--- config.mk ---
export PLATFORM = asap7
export DESIGN_NAME = alu_result_sel_flat
export DESIGN_NICKNAME = d
export VERILOG_FILES = /design/src/rtl/alu_sel_pkg.sv /design/src/rtl/alu_result_sel_if.sv /design/src/rtl/alu_sel_skid.sv /design/src/rtl/alu_result_sel.sv /design/src/flat_wrapper.sv
export SDC_FILE = /design/constraint.sdc
export NUM_CORES = 1
export LEC_CHECK = 0
export BUFFER_PORTS_ARGS = -buffer_cell BUFx2_ASAP7_75t_R
export CORE_MARGIN = 0.5
export CORE_UTILIZATION = 50
export CORNER = TC
export CTS_BUF_LIST = BUFx4_ASAP7_75t_R BUFx8_ASAP7_75t_R BUFx16f_ASAP7_75t_R
export DETAILED_ROUTE_END_ITERATION = 16
export GPL_ROUTABILITY_DRIVEN = 0
export PLACE_DENSITY = 0.91
export SLEW_MARGIN = 20
export SYNTH_ARGS = -nofsm -noshare
export SYNTH_HDL_FRONTEND = slang
export SYNTH_HIERARCHICAL = 1
export SYNTH_MINIMUM_KEEP_SIZE = 0
export SYNTH_SLANG_ARGS = --single-unit
--- constraint.sdc ---
# times in ps, capacitances in fF
create_clock -name clk -period 600 [get_ports clk]
set_input_delay 150 -clock clk [delete_from_list [all_inputs] [get_ports clk]]
set_output_delay 150 -clock clk [all_outputs]
set_load 2 [all_outputs]
--- src/rtl/alu_sel_pkg.sv ---
// Shared opcode numbering and skid-buffer state type for the ALU result selector.
// Parity variant is enabled by defining ALU_SEL_PARITY_EN.
package alu_sel_pkg;

    localparam int OP_ADD  = 0;
    localparam int OP_SUB  = 1;
    localparam int OP_SHL  = 2;
    localparam int OP_SHR  = 3;
    localparam int OP_AND  = 4;
    localparam int OP_OR   = 5;
    localparam int OP_XOR  = 6;
    localparam int OP_NOT  = 7;
    localparam int OP_EQ   = 8;
    localparam int OP_GT   = 9;
    localparam int OP_LT   = 10;
    localparam int OP_MAX  = 11;
    localparam int OP_KR   = 12;

    localparam int NUM_OPS = 13;

    typedef enum logic [1:0] {
        EMPTY = 2'd0,
        ONE   = 2'd1,
        FULL  = 2'd2
    } skid_state_e;

endpackage

--- src/rtl/alu_result_sel_if.sv ---
// Valid/ready bundle between the result units and the ALU result register.
// out_par exists only when ALU_SEL_PARITY_EN is defined.
interface alu_result_sel_if #(
    parameter int NCH  = 13,
    parameter int W    = 4,
    parameter int SELW = 4,
    parameter int ECW  = 8
);
    logic [NCH*W-1:0] in_data;
    logic [SELW-1:0]  in_sel;
    logic             in_valid;
    logic             in_ready;
    logic [W-1:0]     out_data;
    logic             out_err;
    logic             out_valid;
    logic             out_ready;
    logic [ECW-1:0]   err_cnt;
`ifdef ALU_SEL_PARITY_EN
    logic             out_par;

    modport master (
        output in_data, in_sel, in_valid, out_ready,
        input  in_ready, out_data, out_err, out_valid,
        input  err_cnt, out_par
    );

    modport slave (
        input  in_data, in_sel, in_valid, out_ready,
        output in_ready, out_data, out_err, out_valid,
        output err_cnt, out_par
    );
`else
    modport master (
        output in_data, in_sel, in_valid, out_ready,
        input  in_ready, out_data, out_err, out_valid,
        input  err_cnt
    );

    modport slave (
        input  in_data, in_sel, in_valid, out_ready,
        output in_ready, out_data, out_err, out_valid,
        output err_cnt
    );
`endif

endinterface

--- src/rtl/alu_sel_skid.sv ---
// Generic 2-entry skid buffer: main entry drives the output, skid holds overflow.
// All handshake outputs are registered.
module alu_sel_skid
    import alu_sel_pkg::*;
#(
    parameter int PW = 5
) (
    input  logic          clk,
    input  logic          rst,
    input  logic          in_valid,
    output logic          in_ready,
    input  logic [PW-1:0] in_beat,
    output logic          out_valid,
    input  logic          out_ready,
    output logic [PW-1:0] out_beat
);

    skid_state_e   state_q, state_d;
    logic [PW-1:0] main_q, main_d;
    logic [PW-1:0] skid_q, skid_d;
    logic          in_ready_q, in_ready_d;
    logic          out_valid_q, out_valid_d;
    logic          acc;
    logic          pop;

    assign acc = in_valid & in_ready_q;
    assign pop = out_valid_q & out_ready;

    always_comb begin
        state_d = state_q;
        main_d  = main_q;
        skid_d  = skid_q;
        unique case (state_q)
            EMPTY: begin
                if (acc) begin
                    state_d = ONE;
                    main_d  = in_beat;
                end
            end
            ONE: begin
                if (acc && pop) begin
                    main_d  = in_beat;
                end else if (acc) begin
                    state_d = FULL;
                    skid_d  = in_beat;
                end else if (pop) begin
                    state_d = EMPTY;
                end
            end
            FULL: begin
                // in_ready is low here, so only a drain can happen
                if (pop) begin
                    state_d = ONE;
                    main_d  = skid_q;
                end
            end
            default: begin
                state_d = EMPTY;
            end
        endcase
        in_ready_d  = (state_d != FULL);
        out_valid_d = (state_d != EMPTY);
    end

    always_ff @(posedge clk or posedge rst) begin
        if (rst) begin
            state_q     <= EMPTY;
            main_q      <= '0;
            skid_q      <= '0;
            in_ready_q  <= 1'b1;
            out_valid_q <= 1'b0;
        end else begin
            state_q     <= state_d;
            main_q      <= main_d;
            skid_q      <= skid_d;
            in_ready_q  <= in_ready_d;
            out_valid_q <= out_valid_d;
        end
    end

    assign in_ready  = in_ready_q;
    assign out_valid = out_valid_q;
    assign out_beat  = main_q;

endmodule

--- src/rtl/alu_result_sel.sv ---
// Registered ALU result selector: decodes the opcode, buffers (result, err).
// Define ALU_SEL_PARITY_EN to carry an even-parity bit with each beat.
module alu_result_sel
    import alu_sel_pkg::*;
#(
    parameter int NCH  = NUM_OPS,
    parameter int W    = 4,
    parameter int SELW = 4,
    parameter int ECW  = 8
) (
    input logic             clk,
    input logic             rst,
    alu_result_sel_if.slave bus
);

`ifdef ALU_SEL_PARITY_EN
    localparam int PW = W + 2;
`else
    localparam int PW = W + 1;
`endif

    logic           legal;
    logic [W-1:0]   res;
    logic [PW-1:0]  beat_in;
    logic [PW-1:0]  beat_out;
    logic           in_ready;
    logic           acc;
    logic [ECW-1:0] err_cnt_q, err_cnt_d;

    always_comb begin
        res   = '0;
        legal = (int'(bus.in_sel) < NCH);
        for (int i = 0; i < NCH; i++) begin
            if (bus.in_sel == SELW'(i)) begin
                res = bus.in_data[i*W +: W];
            end
        end
    end

    // Illegal selects leave res at zero, so their parity is zero too
`ifdef ALU_SEL_PARITY_EN
    assign beat_in = {^res, ~legal, res};
`else
    assign beat_in = {~legal, res};
`endif

    alu_sel_skid #(
        .PW (PW)
    ) u_skid (
        .clk       (clk),
        .rst       (rst),
        .in_valid  (bus.in_valid),
        .in_ready  (in_ready),
        .in_beat   (beat_in),
        .out_valid (bus.out_valid),
        .out_ready (bus.out_ready),
        .out_beat  (beat_out)
    );

    assign acc = bus.in_valid & in_ready;

    always_comb begin
        err_cnt_d = err_cnt_q;
        if (acc && !legal && (err_cnt_q != '1)) begin
            err_cnt_d = err_cnt_q + ECW'(1);
        end
    end

    always_ff @(posedge clk or posedge rst) begin
        if (rst) begin
            err_cnt_q <= '0;
        end else begin
            err_cnt_q <= err_cnt_d;
        end
    end

    assign bus.in_ready = in_ready;
    assign bus.out_data = beat_out[W-1:0];
    assign bus.out_err  = beat_out[W];
    assign bus.err_cnt  = err_cnt_q;
`ifdef ALU_SEL_PARITY_EN
    assign bus.out_par  = beat_out[W+1];
`endif

endmodule

--- src/flat_wrapper.sv ---
// flat-port wrapper written by rule: the top's interface ports become plain ports
module alu_result_sel_flat import alu_sel_pkg::*;
#(
    parameter int NCH  = NUM_OPS,
    parameter int W    = 4,
    parameter int SELW = 4,
    parameter int ECW  = 8
)
  (clk, rst, bus_in_data, bus_in_sel, bus_in_valid, bus_out_ready, bus_in_ready, bus_out_data, bus_out_err, bus_out_valid, bus_err_cnt);
  alu_result_sel_if #(.NCH(NCH), .W(W), .SELW(SELW), .ECW(ECW)) bus_i ();
  input logic clk;
  input logic rst;
  input wire logic [$bits(bus_i.in_data)-1:0] bus_in_data;
  input wire logic [$bits(bus_i.in_sel)-1:0] bus_in_sel;
  input wire logic [$bits(bus_i.in_valid)-1:0] bus_in_valid;
  input wire logic [$bits(bus_i.out_ready)-1:0] bus_out_ready;
  output wire logic [$bits(bus_i.in_ready)-1:0] bus_in_ready;
  output wire logic [$bits(bus_i.out_data)-1:0] bus_out_data;
  output wire logic [$bits(bus_i.out_err)-1:0] bus_out_err;
  output wire logic [$bits(bus_i.out_valid)-1:0] bus_out_valid;
  output wire logic [$bits(bus_i.err_cnt)-1:0] bus_err_cnt;
  assign bus_i.in_data = bus_in_data;
  assign bus_i.in_sel = bus_in_sel;
  assign bus_i.in_valid = bus_in_valid;
  assign bus_i.out_ready = bus_out_ready;
  assign bus_in_ready = bus_i.in_ready;
  assign bus_out_data = bus_i.out_data;
  assign bus_out_err = bus_i.out_err;
  assign bus_out_valid = bus_i.out_valid;
  assign bus_err_cnt = bus_i.err_cnt;
  alu_result_sel #(.NCH(NCH), .W(W), .SELW(SELW), .ECW(ECW)) u_core (.clk(clk), .rst(rst), .bus(bus_i));
endmodule
==> impl_metrics.yaml <==
status:
  outcome: "finished, final reports clean"
synth:
  synth_seq_area_share: 0.3157
  synth_cells: 216
  synthesized_area_fraction_occupied_by_adder_cells: 0
  yosys-top-cells-count: "AO21x1_ASAP7_75t_R, INVx1_ASAP7_75t_R, AND2x2_ASAP7_75t_R"
  synth_simple_gate_area_frac: 0.2699
  netlist.top_cell.by_area: "DFFASRHQNx1_ASAP7_75t_R"
  top_cells_by_area_synth: "DFFASRHQNx1_ASAP7_75t_R, AO21x1_ASAP7_75t_R, AND2x2_ASAP7_75t_R"
  synthesis.area_um2: 26.42
  syn-mean-instance-area_um2: 0.1223
  xor_xnor_cell_area_share_of_the_yosys_netlist: 0.03091
  netlist-cell-type-count: 35
  post_synthesis_compound_gate_area_fraction: 0.2908
  synthDominantCellAreaShare: 0.3157
  ys_dominant_reg_cell: "DFFASRHQNx1_ASAP7_75t_R"
  synth-seq-cells: 22
  postSynth.asyncResetShare: 1.000
  synth.yosys.warnings: 34
  dominant_combinational_cell_family_by_area_after_synthesis: "compound AO/OA/AOI/OAI gates"
clock_tree:
  clock_latency_ps: 53
  tritoncts_clock_tree: "built"
  cts.repair_timing.setup_buffer_count: 0
  maximum_root_to_sink_buffer_count: 2
  clock_tree.root_cell: "BUFx4_ASAP7_75t_R"
  postCtsHoldBufs: 0
  cts_repair_resize_count: 0
  clock_buffers_created_by_tritoncts: 3
  clk_pin_slew_worst_paths_ps: 25
  tritoncts_num_sinks: 22
  h-tree-depth: 1
timing:
  final.setup_skew_ps: 2.244
  worst-slew-pin-transition_ps: 121.7
  finalWorstSetupSlack_ps: 221.4
  achievable-frequency_mhz: 2641
  setup_violations: 0
  final.setup.tns_ps: 0
  final_period_minus_worst_setup_slack_ps: 378.6
  hold_viol: 0
  timing_max_transition_violations_final: 0
  rsz0062_at_grt: "no"
  final_min_period_over_clock_period: 0.6311
  max-slew-margin-rel: 0.6197
placement:
  hpwl_after_dpl_um: 459.1
  io_buffers: 74
  pre_cts_ws_ps: 166.8
power_and_ir_drop:
  power.leakage_nw: 24.64
  net_switching_power_figure_mw: 0.08860
  p_comb_frac: 0.527
  cellInternalPower_mw: 0.1443
  p_sw_frac: 0.3804
  proportion_of_power_drawn_by_the_clock_network: 0.101
  seqPwrFrac: 0.372
  power.density_nw_per_um2: 6909
  ir_drop_v: 0.001375
setup_path:
  worstSetupStartpointType: "input pin"
  crit_arrival_ps: 428
  critical_path_buf_inv_count: 2
  end_kind: "flop"
  worst_path_largest_cell_delay_ps: 58
  critical_path.slowest_cell: "INVx1_ASAP7_75t_R"
  crit_path_cell_trace: "BUFx2, INVx1, AO33x2, AO222x2, OR3x1, AO21x1, AO21x2"
  crit_family: "compound AO/OA/AOI/OAI gates"
  worst-path-max-fanout: 19
  required_ps: 649
  path_class: "input pin to flop"
routing:
  post_drt_wl_per_cell_um: 1.588
  ant_nets: 0
  postRouteWirelength_um: 567
  drtIter0Drc: 21
  m3_wirelength_um: 273
  route.vias.total: 2405
  wl_m4_um: 71
  drc: 0
  detailed_router_iteration_count_before_antenna_repair: 3
  avgViaCountPerCell: 6.737
  wl_m2_um: 205
job:
  timing.max_cap.violations: 0
grt:
  grt_remaining_overflow: 0
  grt_max_degree: 20
  global_route.usage.total: 0.1067
  first_global_vias: 2258
  grt_pass1_wl_um: 951
floorplanning:
  design.die.area_um2: 68.36
  start_util: 0.5240
  design.portCount: 75
  die_height_um: 8.268
  rows: 26
  core_um2: 50.42
  fp.dieW_um: 8.268
final_layout:
  antenna_diode_count: 0
  layout-drive-gt1-share: 0.4689
  area_growth_pct: 27.59
  nets: 366
min_path:
  hold_path.class: "flop to flop"
[routing by layer]
layer | global-route usage | vias up | part of all wire
M5 | 0.03226 | 0 | 0.030
M7 | 0 | - | 0
M3 | 0.2154 | 220 | 0.48
M4 | 0.02586 | 26 | 0.13
M2 | 0.2444 | 1228 | 0.36
M1 | - | 931 | -
M6 | 0 | 0 | 0
[area by class of cell]
cell class                 count  area [um^2]
fill                         273        16.71
multi-input combinational    151        15.63
inverter                      32        1.487
tie                           22       0.9623
clock buffer                   3       0.3062
sequential                    22        8.340
tap                           52        1.516
timing repair buffer          74        5.395
clock inverter                 1      0.07290
[cells in the final DEF (no fill, tap or decap), drive strengths merged, types with 3 or more instances in the layout]
cell type  synthesis  final
BUF                9     77
INV               32     33
AO21              33     33
AND2              25     25
DFFASRHQN         22     22
TIEHI              2     22
AND3              18     18
OA21              12     12
AO32               9      9
NOR2               7      7
AND4               7      7
AO22               6      6
OR3                5      5
XNOR2              5      5
OR4                4      4
AO221              3      3
NAND2              3      3
OR5                3      3
[path summary, 6_finish.rpt]
check                                       endpoint                  start  depth (start not counted)  slack (ps)
setup / recovery           u_core/u_skid/out_beat[1]          bus_in_sel[0]                          7         221
hold / removal                 u_core/bus.err_cnt[4]  u_core/bus.err_cnt[4]                          1          65
setup reg to reg               u_core/bus.err_cnt[4]  u_core/bus.err_cnt[5]                          5         343
hold reg to reg                u_core/bus.err_cnt[4]  u_core/bus.err_cnt[4]                          1          65
max in group asynchronous     u_core/u_skid/in_ready                    rst                          2         419
min in group asynchronous      u_core/bus.err_cnt[1]                    rst                          2         106
[power by group through the flow]
stage          clock [mW]  sequential, mW  combinational (mW)
2_1_floorplan           0          0.0838               0.100
3_3_place_gp            0          0.0875               0.121
3_5_place_dp            0          0.0882               0.122
4_1_cts            0.0237          0.0868               0.123
5_1_grt            0.0249          0.0879               0.128
6_report           0.0235          0.0867               0.123
[through the flow]
step                cells  total power [mW]  area [um^2]  hold slack (ps)  utilization
floorplan             236            0.1841        27.29            62.68            -
global placement      353            0.2087        33.33            65.41       0.6611
detailed placement    353            0.2107        33.33            65.92       0.6611
CTS                   357            0.2334        33.71            65.08       0.6686
global route          357            0.2411        33.71            66.78       0.6686
finish                357            0.2329        33.71            65.41       0.6686
[sequential cells by signal (all words and copies together) (netlist names)]
| name | flops |
|---|---|
| u_core/u_skid/out_valid | 1 |
| u_core/u_skid/out_beat | 5 |
| u_core/u_skid/skid_q | 5 |
| u_core/u_skid/state_q | 2 |
| u_core/bus.err_cnt | 8 |
| u_core/u_skid/in_ready | 1 |
[cell families (layout without fill, tap and decap cells)]
family                 after synthesis  after routing
AO/OA/AOI/OAI                       72             72
XOR/XNOR                             5              5
buffers and inverters               41            110
flip-flops                          22             22
other                                2             22
AND/OR/NAND/NOR                     74             74
No activity file was read; power rests on OpenSTA's default activity.
